$ cat config.mk
export PLATFORM = ihp-sg13g2
export DESIGN_NAME = uart_tx_arbiter
export DESIGN_NICKNAME = d
export VERILOG_FILES = /design/src/rtl/uart_tx_arbiter.sv
export SDC_FILE = /design/constraint.sdc
export NUM_CORES = 1
export LEC_CHECK = 0
export BUFFER_PORTS_ARGS = -buffer_cell sg13g2_buf_2
export CAP_MARGIN = 20
export CELL_PAD_IN_SITES_DETAIL_PLACEMENT = 1
export CELL_PAD_IN_SITES_GLOBAL_PLACEMENT = 1
export CORE_MARGIN = 24
export CORE_UTILIZATION = 30
export CTS_CLUSTER_DIAMETER = 30
export DETAILED_ROUTE_END_ITERATION = 10
export GPL_TIMING_DRIVEN = 0
export PLACE_DENSITY_LB_ADDON = 0.1
export SLEW_MARGIN = 30
export SYNTH_ARGS = -nofsm -noshare
export SYNTH_HDL_FRONTEND = slang
export SYNTH_SLANG_ARGS = --single-unit
export TNS_END_PERCENT = 100
$ cat constraint.sdc
create_clock -name clk -period 1.6 [get_ports clk]
set_clock_uncertainty 0.05 [all_clocks]
set_input_delay 0.48 -clock clk [delete_from_list [all_inputs] [get_ports clk]]
set_output_delay 0.48 -clock clk [all_outputs]
set_load 0.03 [all_outputs]
$ cat src/rtl/uart_tx_arbiter.sv
// Round-robin arbiter sharing one uart_tx between N_REQ byte requesters.
// Ports: clk, rst (async active-low); per-requester req_vld/req_data/req_last
// in, req_rdy out; tx_vld/tx_data to uart_tx, tx_rdy from uart_tx;
// grant (one-hot owner) and busy status.
module uart_tx_arbiter #(
    parameter int N_REQ        = 4,
    parameter int DATA_WIDTH   = 8,
    parameter int MAX_BURST    = 16,
    parameter int IDLE_TIMEOUT = 1024
) (
    input  logic                        clk,
    input  logic                        rst,
    input  logic [N_REQ-1:0]            req_vld,
    input  logic [N_REQ*DATA_WIDTH-1:0] req_data,
    input  logic [N_REQ-1:0]            req_last,
    output logic [N_REQ-1:0]            req_rdy,
    output logic                        tx_vld,
    output logic [DATA_WIDTH-1:0]       tx_data,
    input  logic                        tx_rdy,
    output logic [N_REQ-1:0]            grant,
    output logic                        busy
);

    localparam int IW = $clog2(N_REQ);
    localparam int BW = (MAX_BURST > 1) ? $clog2(MAX_BURST) : 1;
    localparam int TW = $clog2(IDLE_TIMEOUT);

    localparam logic [BW-1:0] BURST_END   = BW'(MAX_BURST - 1);
    localparam logic [TW-1:0] TIMEOUT_END = TW'(IDLE_TIMEOUT - 1);

    typedef enum logic {
        IDLE,
        OWN
    } state_t;

    state_t            state_q, state_d;
    logic [IW-1:0]     owner_q, owner_d;
    logic [IW-1:0]     rr_q, rr_d;
    logic [BW-1:0]     byte_q, byte_d;
    logic [TW-1:0]     idle_q, idle_d;
    logic [N_REQ-1:0]  grant_q, grant_d;

    logic                  own_vld;
    logic                  own_last;
    logic [DATA_WIDTH-1:0] own_data;
    logic                  xfer;
    logic                  rel;
    logic                  hit;
    logic [IW-1:0]         sel;
    logic [IW-1:0]         idx;

    // Owner's signals are picked through the one-hot grant, which is
    // all-zero in IDLE, so nothing leaks through between grants.
    always_comb begin
        own_data = '0;
        for (int k = 0; k < N_REQ; k++) begin
            if (grant_q[k]) begin
                own_data = req_data[k*DATA_WIDTH +: DATA_WIDTH];
            end
        end
    end

    assign own_vld  = |(grant_q & req_vld);
    assign own_last = |(grant_q & req_last);
    assign busy     = (state_q == OWN);
    assign grant    = grant_q;
    assign tx_vld   = busy && own_vld;
    assign tx_data  = tx_vld ? own_data : '0;
    assign req_rdy  = grant_q & {N_REQ{tx_rdy}};
    assign xfer     = tx_vld && tx_rdy;

    // Burst end and packet end on the same transfer collapse into one release.
    assign rel = busy &&
                 ((xfer && (own_last || byte_q == BURST_END)) ||
                  (!own_vld && idle_q == TIMEOUT_END));

    // First requester at or above rr_q, wrapping.
    always_comb begin
        hit = 1'b0;
        sel = '0;
        idx = '0;
        for (int i = 0; i < N_REQ; i++) begin
            idx = IW'((int'(rr_q) + i) % N_REQ);
            if (!hit && req_vld[idx]) begin
                hit = 1'b1;
                sel = idx;
            end
        end
    end

    always_comb begin
        state_d = state_q;
        owner_d = owner_q;
        rr_d    = rr_q;
        byte_d  = byte_q;
        idle_d  = idle_q;
        grant_d = grant_q;
        unique case (state_q)
            IDLE: begin
                if (hit) begin
                    state_d = OWN;
                    owner_d = sel;
                    grant_d = N_REQ'(1) << sel;
                    byte_d  = '0;
                    idle_d  = '0;
                end
            end
            OWN: begin
                if (xfer) begin
                    byte_d = byte_q + 1'b1;
                end
                idle_d = own_vld ? '0 : idle_q + 1'b1;
                if (rel) begin
                    state_d = IDLE;
                    grant_d = '0;
                    byte_d  = '0;
                    idle_d  = '0;
                    rr_d    = (owner_q == IW'(N_REQ - 1)) ? '0
                                                          : owner_q + 1'b1;
                end
            end
            default: begin
                state_d = IDLE;
                grant_d = '0;
            end
        endcase
    end

    always_ff @(posedge clk or negedge rst) begin
        if (!rst) begin
            state_q <= IDLE;
            owner_q <= '0;
            rr_q    <= '0;
            byte_q  <= '0;
            idle_q  <= '0;
            grant_q <= '0;
        end else begin
            state_q <= state_d;
            owner_q <= owner_d;
            rr_q    <= rr_d;
            byte_q  <= byte_d;
            idle_q  <= idle_d;
            grant_q <= grant_d;
        end
    end

endmodule
# == Word level (Yosys, flattened, before mapping) ==
# Cells that the tools add are included.
# word_totals
ff_bits,23
ram_bits,0
latchBits,0
mem_bits_ro,0
memories,0
# op_classes
muxes,36
n_shift,1
n_div,0
n_eq_ne,6
n_reduce_logical,20
multipliers,0
magnitude_cmp,4
add_sub_neg,6
bitwise,4
# ops
operator,n
two-way mux 8 bit,5
two-way mux 10 bit,3
two-way mux 4 bit,5
one-hot mux 10 bit (2 select lines),1
one-hot mux 4 bit (2 select lines),2
bitwise AND 4 bit,3
"< comparator 2 x 3 -> 1 bit, second input constant",4
"adder 10 x 1 -> 10 bit, second input constant",1
"equality test 10 bit, second input constant",1
two-way mux 1 bit,10
two-way mux 2 bit,5
binary-select mux 1 bit (select 2 bit),4
logical AND 1 bit,8
AND reduction 2 bit,4
OR reduction 4 bit,2
"adder 2 x 1 -> 2 bit, second input constant",2
"adder 2 bit, second input constant",2
"adder 4 x 1 -> 4 bit, second input constant",1
"equality test 4 bit, second input constant",1
logical NOT 1 bit,4
"<< shifter 1 x 2 -> 4 bit, first input constant",1
"!= test 3 x 1 -> 1 bit, second input constant",1
"equality test 2 bit, second input constant",1
logical OR 1 bit,2
other kinds (4),4

# == Longest topological paths before layout ==
# Gate-level depths: netlist (run 1).
# logic_depth
depth_word,15
mapped_depth,9
mapped_depth_nobuf,7

# == Least setup slack after synthesis (run 1) ==
# No wires, ideal clock.
# synth_path
path_kind,input port to output port
startpoint,in req_vld[2]
endpoint,out tx_data[0]
setup_slack_ns,-0.025
cell_stages,5
n_path_buf,1
t_arrival_ns,1.095
path_cell_list,a22oi_1 and2_1 nand2b_2 buf_8 nor2_1
# synth_between
elab_chain_cells,4
# synth_lines
element,line_no,source
"start, declared",13,"input logic [N_REQ-1:0] req_vld,"
bitwise AND 4 bit,63,assign own_vld = |(grant_q & req_vld);
OR reduction 4 bit,63,
logical AND 1 bit,67,assign tx_vld = busy && own_vld;
two-way mux 8 bit,68,assign tx_data = tx_vld ? own_data : '0;
"end, declared",18,"output logic [DATA_WIDTH-1:0] tx_data,"
# No other way between the ends.

# == Worst setup path after layout (run 1) ==
# layout_path
startpoint,in req_vld[3]
endpoint,out tx_data[4]
# Same word-level chain as after synthesis.

==> results.md, run 1 <==
- The starting density of the core is 31.8%.
- The total routed wirelength is 8260 µm.
- The clock-pin slew reported for the worst setup and hold paths after clock tree synthesis is 40 ps.
- In the final routing, the length of wire on Metal2 measures approximately 4300 µm.
- The filler-free cell count of the finished design is roughly 290.
- The static leakage power is 298 nW.
- The worst path uses 105% of the clock period.
- The latest clock arrival within the worst-skew pair is 190 ps.
- The smallest hold slack is between 200 and 300 ps.
- The final reports fail on setup timing.
- The worst hold path belongs to the class register to register.
- Registers take 0.00113 mm².
- The worst slew slack as a fraction of its limit is 84.6%.
- The total of max-cap violations is 0.
- The worst setup path is captured at an output port.
- The floorplan has 24 rows.
- In this run the horizontal extent of the chip is ~140 µm.
- The floorplan core area is 0.00871 mm².
- The tree is rooted in a buf_4.
- The total clock buffers created by CTS is 5.
- Buffers inserted to repair hold after CTS numbered 0.
- Global routing consumed, over all layers together, ~5.3% of the routing resources.
- The worst-path maximum fanout is 8.
- The post-layout minimum cycle time is 1680 ps.
- Setup repair after global routing could not meet its margin everywhere.
- The share of the Yosys chip area taken by registers is approximately two fifths.
- The final number of max-transition violations is 0.
- The vias per cell is 5.95.
- In this run, synthesis produced a sequential element count of 23.
- The start of the worst register-to-register path is grant[3]$_DFFE_PN0P_.
- The share of total power dissipated in sequential elements is 40.1%.
- The area added between synthesis and finish is 45.6%.
- Across all setup checks in the final design, the least slack found is -82.9 ps.
- Wire segments on Metal4 add up to between 30 and 40 µm in the final route.
- Power spread over the standard cell area amounts to 705 mW/mm².
- Across the placement rows, the number of tap cells is 0.
- The number of antenna violations at the first check in global routing is 0.
- The cell count after placement is between 200 and 300.
- The proportion of total power due to net switching is 34.9%.
- The wire length of the first global-routing pass is 12,700 µm.
- The library cells used most frequently in the layout, excluding fill and tap cells, are 54 x buf_2, 21 x nor2_1, 20 x buf_1.
- The startpoint class of the critical path is a primary input.
- The clock passes through at most 2 buffers.
- The analysis attributes to net switching a power of 0.000993 W.
- Of the total power, the clock network draws 8.7%.
- The number of different library cells used by synthesis comes to 26.
- The pin slew with the least headroom to its limit is 386 ps.
- The leading area contributor after synthesis is dfrbpq_1.
- The last weighted congestion value of the routability-driven placer is 0.557.
- The count of buffers added on input and output ports is 60.
- Based on the critical path, the design can be clocked at up to 594 MHz.
- Summing all multi-input logic gate instances after layout gives 0.00154 mm².
- The number of H-tree levels is 2.
- In this run, the number of DRC markers left after iteration 0 of detailed routing was 99.
- The origin of the worst min-delay path is owner_q[0]$_DFFE_PN0P_.
- The half-perimeter wire length after placement is 6600 µm.
- The critical path launch point is req_vld[3].
- After synthesis, the cell types taking the most area are dfrbpq_1 41%, nor2_1 7.6%, a221oi_1 6.8%.
- The final route contains 1,714 vias.
- The count of nets left with antenna violations once routing finished came out at 0.
- The pre-antenna-repair detailed-routing pass consisted of 4 iterations.
- The final-layout setup total negative slack is -668 ps.
- The CTS tree is built.
- The pin count of the biggest net entering global routing is 9.
- The total inserted antenna cells is 0.
- The critical path data required time is 1070 ps.
- Synthesis produced 195 cells.
- Setup violations remaining at the end of the flow were counted as 9.
- The total count of hold-check failures in the final report came to 0.
- The total of warnings raised by yosys is 1.
- The die covers 0.0208 mm².
- The per-instance average area after synthesis is 14.2 µm².
- Leaving out fill and tap cells, the most frequent cell in the layout is buf_2.
- The maximum ir drop on the vdd rail is 6.23 mV.
- The internal power contribution is ~0.0019 W.
- Global routing finished with a remaining overflow of 0.
- The share of total power in combinational logic is between 50% and 60%.
- Dividing the detail-routed wire length by the instance count gives 28.7 µm.
- The share of synthesized area in the top cell type comes to 40.7%.
- The critical path class is primary input to output port.
- The fraction of final layout cells with drive strength greater than 1 is roughly a third.
- The number of sinks handled by clock tree synthesis is 23.
- The synthesized area is 0.00277 mm².
- The final-layout fill cell count is 619.
- The run finished, with violations left.
- When the netlist entered floorplanning its net count stood at between 200 and 250.
- The max-fanout violation count is 0.
- The count of unresolved DRC violations after routing is 0.
- The floorplan step set the die height to between 100 and 150 µm.
- The routed length on Metal3 is just under 4000 µm.
- After the last flow step, the layout net total stands at 332.
- For the worst setup path, the data arrival time is 1150 ps.
- During I/O placement, the number of pins put on the boundary was ~60.
- The main flop type after synthesis is dfrbpq_1.
- The number of global-route vias before repair was 1,836.
- The highest metal layer carrying signal wires in the routed design is Metal4.
-- flip-flops by register name (all words and copies together), names as in the netlist --
register	flops
idle_q	10
byte_q	4
grant	4
owner_q	2
rr_q	2
busy	1
-- layer usage --
metal   vias to the layer above  track usage (%)
Metal5                        -                0
Metal4                        0                0
Metal3                        8             9.19
Metal2                      799             12.4
Metal1                      907                -
-- per-stage QoR --
| stage | area (µm²) | total power [W] | setup slack (ps) | utilization (%) |
|---|---|---|---|---|
| finish | 4030 | 0.00284 | -82.9 | 46.3 |
| global route | 4030 | 0.00303 | -117 | 46.3 |
| CTS | 3940 | 0.00282 | -64.8 | 45.3 |
| detailed placement | 3400 | 0.00229 | -455 | 39.0 |
| global placement | 3310 | 0.00224 | -203 | 38.0 |
| floorplan | 2770 | 0.00189 | -25.4 | - |
-- worst max-delay path, cell delays in order --
cell and delay (ps):
buf_16 60, a22oi_1 150, and2_1 130, nand2b_2 100, buf_8 100, nor2_2 50
buf_8 80
-- cell families (layout without fill, tap and decap cells) --
| group | count (synthesis) | in the layout | share of synthesized area (%) |
|---|---|---|---|
| compound gates | 60 | 60 | 23.1 |
| simple gates | 86 | 86 | 26.3 |
| flops | 23 | 23 | 40.7 |
| mux | 3 | 3 | 1.97 |
| buf+inv | 19 | 112 | 5.83 |
| xor+xnor | 4 | 4 | 2.10 |
-- Yosys cell counts (3+ instances only) --
cell,instances
nor2_1,29
dfrbpq_1,23
a21oi_1,20
o21ai_1,17
a221oi_1,13
nand2_1,13
nor3_1,10
inv_1,9
a22oi_1,7
nand3_1,7
and2_1,6
nand2b_1,6
nor2b_1,6
buf_1,5
nand4_1,4
a21o_1,3
mux2_1,3
xor2_1,3
-- what timing repair did --
action | in CTS | in global routing
setup buffers | 12 | 5
resized for setup | 59 | 8
pin swaps | 13 | 7
endpoints found under the setup margin | 22 | 22
-- power groups by stage --
stage               Clock (W)  Sequential, W  Combinational [W]
floorplan                   0        0.00115           0.000747
CTS                  0.000258        0.00114            0.00142
global placement            0        0.00114            0.00110
global route         0.000278        0.00116            0.00160
detailed placement          0        0.00114            0.00115
finish               0.000246        0.00114            0.00146
-- area by class of cell --
class,count,area share [%]
timing repair buffer,89,28.7
inverter,10,1.53
buffer,7,1.44
sequential,23,28.1
clock inverter,1,0.135
multi-input combinational,153,38.3
clock buffer,5,1.80
-- final timing paths --
| path | end | slack, ps | cells after the start |
|---|---|---|---|
| hold / removal | rr_q[0]$_DFFE_PN0P_ | 260 | 1 |
| min in group asynchronous | idle_q[9]$_DFFE_PN0P_ | 410 | 1 |
| hold reg to reg | rr_q[0]$_DFFE_PN0P_ | 260 | 1 |
| setup / recovery | tx_data[4] | -80 | 7 |
| max in group asynchronous | busy$_DFF_PN0_ | 520 | 3 |
| setup reg to reg | grant[0]$_DFFE_PN0P_ | 80 | 9 |
Power figures use the tool's default switching activity.
==> run 2, diff against run 1 <==
--- a/config.mk
+++ b/config.mk
@@ -5,12 +5,14 @@
 export SDC_FILE = /design/constraint.sdc
 export NUM_CORES = 1
 export LEC_CHECK = 0
+export ABC_AREA = 1
 export BUFFER_PORTS_ARGS = -buffer_cell sg13g2_buf_2
 export CAP_MARGIN = 20
 export CELL_PAD_IN_SITES_DETAIL_PLACEMENT = 1
 export CELL_PAD_IN_SITES_GLOBAL_PLACEMENT = 1
+export CORE_ASPECT_RATIO = 0.9
 export CORE_MARGIN = 24
-export CORE_UTILIZATION = 30
+export CORE_UTILIZATION = 38
 export CTS_CLUSTER_DIAMETER = 30
 export DETAILED_ROUTE_END_ITERATION = 10
 export GPL_TIMING_DRIVEN = 0
==> results.md, run 2 <==
- The type of the most critical hold path is register to register (unchanged).
- The startpoint class of the critical path is a primary input (unchanged).
- The endpoint of the worst register-to-register path was grant[0]$_DFFE_PN0P_ (unchanged).
- The vias per cell is 5.60 (was 5.95).
- The worst slew slack as a fraction of its limit is 90.5% (was 84.6%).
- The most used standard cell by instance count after synthesis is nand2_1 (was nor2_1).
- The power per cell area is 824 mW/mm² (was 705 mW/mm²).
- The post-synthesis sequential area ratio is 38.6% (was 40.7%).
- The max-fanout violation count is 0 (unchanged).
- The worst-case clock buffer depth was 2 (unchanged).
- The total of max-cap violations is 0 (unchanged).
- The total inserted antenna cells came to 0 (unchanged).
- The number of flip-flops in the largest register is 10 (unchanged).
- The final-layout fill cell count was 557 (was 619).
- The per-instance average area after synthesis is 12.2 µm² (was 14.2 µm²).
- The total count of hold-check failures in the final report came to 0 (unchanged).
- Most used standard cells in the synthesized netlist: 50 x nand2_1, 29 x inv_1, 28 x o21ai_1 (was 29 x nor2_1, 23 x dfrbpq_1, 20 x a21oi_1).
- Violations in the final reports: setup timing (unchanged).
- The number of H-tree levels was 2 (unchanged).
- The number of port buffers came to 60 (unchanged).
- The critical path launch point is req_vld[0] (was req_vld[3]).
- The total number of tap cells was 0 (unchanged).
- The category of the worst setup path capture point is an output port (unchanged).
- The gate count after technology mapping is 239 (was 195).
- The total of warnings raised by yosys is 1 (unchanged).
- The floorplan core area is 0.00732 mm² (was 0.00871 mm²).
- The synthesized area is 0.00292 mm² (was 0.00277 mm²).
- The starting density of the core came to 40.0% (was 31.8%).
- The number of nets in the layout is 380 (was 332).
- The latest clock arrival within the worst-skew pair is 190 ps (about the same).
- The pin slew with the least headroom to its limit is 239 ps (was 386 ps).
- The total clock buffers created by CTS is 5 (unchanged).
- The final number of max-transition violations was 0 (unchanged).
- The critical path class is primary input to output port (unchanged).
- The number of I/O pins is 61 (unchanged).
- The main flop type after synthesis is dfrbpq_1 (unchanged).
- The register bank with the most flops is idle_q (unchanged).
- The worst-path maximum fanout is 8 (unchanged).
- The pin count of the biggest net entering global routing was 9 (unchanged).
- Commonest non-fill, non-tap cells in the layout: 56 x buf_2, 47 x nand2_1, 28 x o21ai_1 (was 54 x buf_2, 21 x nor2_1, 20 x buf_1).
- The horizontal extent of the die came to 140 µm (was 144 µm).
- The cell count after placement was 310 (was 267).
- The number of rows created at floorplan is 21 (was 24).
- The count of unresolved DRC violations after routing is 0 (unchanged).
- The most frequent standard cell in the layout excluding fill and tap cells is buf_2 (unchanged).
- The clock root buffer is buf_4 (unchanged).
- The number of antenna violations at the first check in global routing is 0 (unchanged).
- The setup slack of the worst register-to-register path was 30 ps (was 80 ps).
- The data arrival time of the worst path is 1200 ps (was 1150 ps).
- Largest cells by area after synthesis: dfrbpq_1 39%, nand2_1 12%, o21ai_1 8.7% (was dfrbpq_1 41%, nor2_1 7.6%, a221oi_1 6.8%).
- The number of global-route vias before repair was 1,980 (was 1,836).
- The clock-pin slew reported for the worst setup and hold paths after clock tree synthesis was 40 ps (about the same).
- The start of the worst register-to-register path is grant[0]$_DFFE_PN0P_ (was grant[3]$_DFFE_PN0P_).
- The final cell utilization of the core is 56.4% (was 46.3%).
- The standard cell with the maximum stage delay on the critical path was buf_8 (was a22oi_1).
- The multi-input combinational cell area is 0.00170 mm² (was 0.00154 mm²).
- The detailed-route wire length per cell came to 25.7 µm (was 28.7 µm).
- The number of iterations in the first detailed-routing pass is 4 (unchanged).
- The endpoint of the worst setup timing path is tx_data[2] (was tx_data[4]).
- The number of sinks handled by clock tree synthesis is 23 (unchanged).
- The worst-case reg-to-reg path depth is 14 (was 9).
- The leading area contributor after synthesis is dfrbpq_1 (unchanged).
- The maximum single-stage delay on the critical path is 120 ps (was 150 ps).
- The number of buffers inserted by hold repair at cts is 0 (unchanged).
- The share of the synthesized area in the top cell type was 38.6% (was 40.7%).
- The post-layout minimum cycle time is 1730 ps (was 1680 ps).
- The number of vias after detailed routing is 1,881 (was 1,714).
- The total routed wirelength is 8640 µm (was 8260 µm).
- The CTS tree is built (unchanged).
- The half-perimeter wire length after placement was 6800 µm (was 6600 µm).
- The remaining antenna violation count is 0 (unchanged).
- The static leakage power is 189 nW (was 298 nW).
- The total track usage came to 6.25% (was 5.32%).
- The first-iteration detailed-routing DRC count came to 88 (was 99).
- The residual overflow from global routing is 0 (unchanged).
- The wire length of the first global-routing pass was 13,100 µm (was 12,700 µm).
- The register area is 0.00113 mm² (about the same).
- The floorplan die area was 0.0184 mm² (was 0.0208 mm²).
- The last weighted congestion value of the routability-driven placer is 0.580 (was 0.557).
- The overall die height is 131 µm (was 144 µm).
- The fraction of final layout cells with drive strength greater than 1 is 33.6% (was 35.1%).
- The critical path data required time was 1070 ps (about the same).
- The flop and latch count out of synthesis was 23 (unchanged).
- The maximum ir drop on the vdd rail is 10.8 mV (was 6.23 mV).
- The number of distinct library cells after synthesis is 23 (was 26).
- RSZ-0062 raised after global routing: true (unchanged).
- The area added between synthesis and finish came to 41.2% (was 45.6%).
- The net count after synthesis is 282 (was 238).
- The filler-free cell count of the finished design is 336 (was 288).
- The part of the cycle the worst path needs is 108% (was 105%).
- Result of the run: finished with violations (unchanged).
- The final setup violation count is 11 (was 9).
- Crit-path cells: buf_16, inv_8, o21ai_1, nor2_2, nor2_2, buf_8, o21ai_1, nor2b_2, buf_8 (was buf_16, a22oi_1, and2_1, nand2b_2, buf_8, nor2_2, buf_8).
- The maximum achievable frequency is 578 MHz (was 594 MHz).
- The minimum setup slack in the final design is -129 ps (was -82.9 ps).
## run 2: cell types whose count changed after synthesis, moves of 3 or more
cell and delta:
nor2b_1 +3, xnor2_1 +3, a221oi_1 -13, nor3_1 -9, nand2_2 +4, mux2_1 -3
inv_1 +20, nand2b_1 +7, nand2_1 +37, a21oi_1 -8, o21ai_1 +11, nor2_1 -6
nand3_1 +13, and2_1 -6
## run 2: what timing repair did
item | 4_1_cts | 5_1_grt
resized for setup | 31 | 24
setup buffers | 8 | 15
endpoints found under the setup margin | 20 | 32
gates cloned | 0 | 0
pin swaps | 5 | 11
## run 2: worst min-delay path by stage
| stage | from | depth (start not counted) | to |
|---|---|---|---|
| global placement | owner_q[0]$_DFFE_PN0P_ | 1 | rr_q[0]$_DFFE_PN0P_ |
| floorplan | idle_q[8]$_DFFE_PN0P_ | 2 | idle_q[8]$_DFFE_PN0P_ |
| finish | owner_q[0]$_DFFE_PN0P_ | 1 | rr_q[0]$_DFFE_PN0P_ |
| detailed placement | owner_q[0]$_DFFE_PN0P_ | 1 | rr_q[0]$_DFFE_PN0P_ |
| CTS | owner_q[0]$_DFFE_PN0P_ | 1 | rr_q[0]$_DFFE_PN0P_ |
| global route | idle_q[8]$_DFFE_PN0P_ | 2 | idle_q[8]$_DFFE_PN0P_ |
## run 2: layout make-up
type | count | share of cell area [%]
Timing Repair Buffer | 91 | 24.5
Inverter | 30 | 4.40
Sequential cell | 23 | 27.4
Multi-Input combinational cell | 182 | 41.1
Buffer | 4 | 0.748
Clock inverter | 1 | 0.132
Clock buffer | 5 | 1.76
## run 2: logic make-up (layout without fill, tap and decap cells)
kind of cell           after synthesis  in the layout  synth area share [%]
AO/OA/AOI/OAI                       50             50                  16.2
XOR/XNOR                             5              5                  2.48
buffers and inverters               34            131                  6.70
flip-flops                          23             23                  38.6
AND/OR/NAND/NOR                    127            127                  36.1
## run 2: report_power, final
part	total, W	switching, W	internal, W
sequential	0.00116	0.000117	0.00104
clock	0.000245	0.000128	0.000117
combinational	0.00199	0.00108	0.000914
total	0.00340	0.00132	0.00208
## run 2: per-layer routing
metal / vias up / global-route usage [%] / wire, µm
Metal4: 0 / 0 / 70
Metal5: - / 0 / 0
Metal1: 992 / - / -
Metal3: 18 / 10.3 / 3920
Metal2: 871 / 15.3 / 4650
## run 2: critical path: cells and delay by family
family | cells | cell delay (ps)
AO/OA/AOI/OAI | 2 | 180
buffers and inverters | 4 | 290
AND/OR/NAND/NOR | 3 | 240
## run 2: metrics by stage
stage | setup slack (ps) | power (W) | cell area [µm²] | hold WS, ps | TNS, ps
finish | -129 | 0.00340 | 4130 | 261 | -840
global route | -215 | 0.00366 | 4130 | 280 | -2650
CTS | -104 | 0.00322 | 3920 | 263 | -975
detailed placement | -603 | 0.00274 | 3590 | 251 | -8350
global placement | -452 | 0.00266 | 3510 | 243 | -6500
floorplan | -75.8 | 0.00224 | 2960 | 227 | -713
==> run 3, diff against run 2 <==
--- a/config.mk
+++ b/config.mk
@@ -5,7 +5,7 @@
 export SDC_FILE = /design/constraint.sdc
 export NUM_CORES = 1
 export LEC_CHECK = 0
-export ABC_AREA = 1
+export ABC_AREA = 0
 export BUFFER_PORTS_ARGS = -buffer_cell sg13g2_buf_2
 export CAP_MARGIN = 20
 export CELL_PAD_IN_SITES_DETAIL_PLACEMENT = 1
==> results.md, run 3 (same netlist as run 1, synthesis figures left out) <==
- Result of the run: finished with violations (unchanged).
- Violations in the final reports: setup timing (unchanged).
- The total clock buffers created by CTS is 5 (unchanged).
- The total number of tap cells came to 0 (unchanged).
- The final number of max-transition violations came to 0 (unchanged).
- The count of unresolved DRC violations after routing is 0 (unchanged).
- The number of global-route vias before repair is 1,932 (was 1,980).
- The wire length of the first global-routing pass was 13,500 µm (was 13,100 µm).
- The CTS tree is built (unchanged).
- The latest clock arrival within the worst-skew pair is 190 ps (about the same).
- The pin count of the biggest net entering global routing came to 9 (unchanged).
- The max-fanout violation count is 0 (unchanged).
- The number of vias after detailed routing is 1,884 (was 1,881).
- The critical path class is register to output port (was primary input to output port).
- The horizontal extent of the die is 138 µm (was 140 µm).
- The floorplan core area was 0.00679 mm² (was 0.00732 mm²).
- The Metal2 wire length is 5880 µm (was 4650 µm).
- The category of the worst setup path capture point is an output port (unchanged).
- The power per cell area is 735 mW/mm² (was 824 mW/mm²).
- The detailed-route wire length per cell is 32.0 µm (was 25.7 µm).
- The final cell utilization of the core was 63.4% (was 56.4%).
- The number of antenna violations at the first check in global routing was 0 (unchanged).
- The worst-path maximum fanout came to 5 (was 8).
- The minimum setup slack in the final design is -91.3 ps (was -129 ps).
- The maximum ir drop on the vdd rail was 5.65 mV (was 10.8 mV).
- RSZ-0062 raised after global routing: true (unchanged).
- The residual overflow from global routing came to 0 (unchanged).
- The vias per cell came to 6.24 (was 5.60).
- The final setup violation count is 9 (was 11).
- The static leakage power was 161 nW (was 189 nW).
- Crit-path cells: buf_2, nor2b_2, buf_1, a221oi_1, nor3_2, a21oi_1, nor2_2, buf_8 (was buf_16, inv_8, o21ai_1, nor2_2, nor2_2, buf_8, o21ai_1, nor2b_2, buf_8).
- The last weighted congestion value of the routability-driven placer is 0.479 (was 0.580).
- The area added between synthesis and finish was 55.5% (was 41.2%).
- The part of the cycle the worst path needs was 106% (was 108%).
- The total track usage was 6.92% (was 6.25%).
- The number of port buffers is 60 (unchanged).
- The post-layout minimum cycle time is 1690 ps (was 1730 ps).
- The total inserted antenna cells is 0 (unchanged).
- The clock-pin slew reported for the worst setup and hold paths after clock tree synthesis is 50 ps (was 40 ps).
- The total count of hold-check failures in the final report is 0 (unchanged).
- The remaining antenna violation count is 0 (unchanged).
- Commonest non-fill, non-tap cells in the layout: 54 x buf_2, 31 x buf_1, 21 x nor2_1 (was 56 x buf_2, 47 x nand2_1, 28 x o21ai_1).
- The final-layout fill cell count is 459 (was 557).
- The number of buffers inserted by hold repair at cts came to 0 (unchanged).
- The critical path data required time is 1070 ps (about the same).
- The overall die height is 129 µm (was 131 µm).
- The first-iteration detailed-routing DRC count is 102 (was 88).
- The maximum achievable frequency was 591 MHz (was 578 MHz).
- The fraction of final layout cells with drive strength greater than 1 is 36.8% (was 33.6%).
- The worst-case clock buffer depth was 2 (unchanged).
- The floorplan die area is 0.0178 mm² (was 0.0184 mm²).
- The total of max-cap violations was 0 (unchanged).
- The maximum single-stage delay on the critical path is 210 ps (was 120 ps).
- The most frequent standard cell in the layout excluding fill and tap cells was buf_2 (unchanged).
- The half-perimeter wire length after placement is 6630 µm (was 6800 µm).
- The startpoint class of the critical path is a register (was primary input).
- The clock root buffer is buf_4 (unchanged).
- The data arrival time of the worst path is 1160 ps (was 1200 ps).
- The starting density of the core is 40.8% (was 40.0%).
- The number of H-tree levels was 2 (unchanged).
- The routed length on Metal3 is 3590 µm (was 3920 µm).
- The total routed wirelength is 9670 µm (was 8640 µm).
- The type of the most critical hold path is register to register (unchanged).
- The standard cell with the maximum stage delay on the critical path was dfrbpq_2 (was buf_8).
- The placement-stage worst setup slack is -400 ps (was -603 ps).
- The number of I/O pins came to 61 (unchanged).
- The worst slew slack as a fraction of its limit is 82.7% (was 90.5%).
- The pin slew with the least headroom to its limit came to 434 ps (was 239 ps).
- The number of nets in the layout is 346 (was 380).
- The number of rows created at floorplan was 20 (was 21).
- The number of sinks handled by clock tree synthesis is 23 (unchanged).
- The register bank with the most flops is idle_q (unchanged).
- The number of flip-flops in the largest register came to 10 (unchanged).
- The number of iterations in the first detailed-routing pass is 4 (unchanged).
- The wire length on Metal4 was 198 µm (was 70 µm).
[run 3: timing repair]
action | 4_1_cts | 5_1_grt
setup buffers | 21 | 12
gates resized for setup | 68 | 17
setup endpoints to repair | 22 | 23
pin swaps | 16 | 15
[run 3: critical path: cells and delay by family, from the launching register on]
family / cells / cell delay [ps]
simple gates: 3 / 290
compound gates: 2 / 160
flops: 1 / 210
buf+inv: 3 / 310
[run 3: cell type report]
class	instances	area, µm²	area share (%)
multi-input cells	153	1590	37.0
repair buffers	103	1320	30.7
flip-flops and latches	23	1130	26.3
plain buffers	7	109	2.53
clock buffers	5	72.6	1.69
inverters	10	68.9	1.60
clock inverters	1	5.44	0.126
[run 3: per-stage QoR]
| step | hold WS (ps) | TNS [ps] | cells | instance area [µm²] | power, W |
|---|---|---|---|---|---|
| global route | 282 | -1290 | 302 | 4310 | 0.00333 |
| global placement | 244 | -2220 | 255 | 3310 | 0.00223 |
| floorplan | 222 | -203 | 195 | 2770 | 0.00189 |
| CTS | 256 | -276 | 293 | 4060 | 0.00288 |
| detailed placement | 243 | -6200 | 268 | 3410 | 0.00229 |
| finish | 254 | -605 | 302 | 4310 | 0.00316 |
[run 3: worst paths after layout]
path | to | start | cells past startpoint | slack (ps)
min | idle_q[9]$_DFFE_PN0P_ | idle_q[9]$_DFFE_PN0P_ | 1 | 250
min reg2reg | idle_q[9]$_DFFE_PN0P_ | idle_q[9]$_DFFE_PN0P_ | 1 | 250
max | tx_data[2] | grant[1]$_DFFE_PN0P_ | 8 | -90
max reg2reg | grant[0]$_DFFE_PN0P_ | grant[3]$_DFFE_PN0P_ | 10 | 50
max in group asynchronous | idle_q[1]$_DFFE_PN0P_ | rst | 3 | 590
min in group asynchronous | rr_q[1]$_DFFE_PN0P_ | rst | 2 | 590
[run 3: per-layer routing]
metal / share of wire [%] / global-route usage, % / vias up
Metal2: 61 / 19.3 / 905
Metal3: 37 / 9.77 / 37
Metal4: 2.0 / 0 / 2
Metal5: 0.010 / 0 / -
Metal1: - / - / 940
[run 3: power by group]
group	internal, W	switching [W]	total, W
Combinational	0.000894	0.000878	0.00177
Sequential	0.00102	0.000123	0.00115
Clock	0.000117	0.000129	0.000247
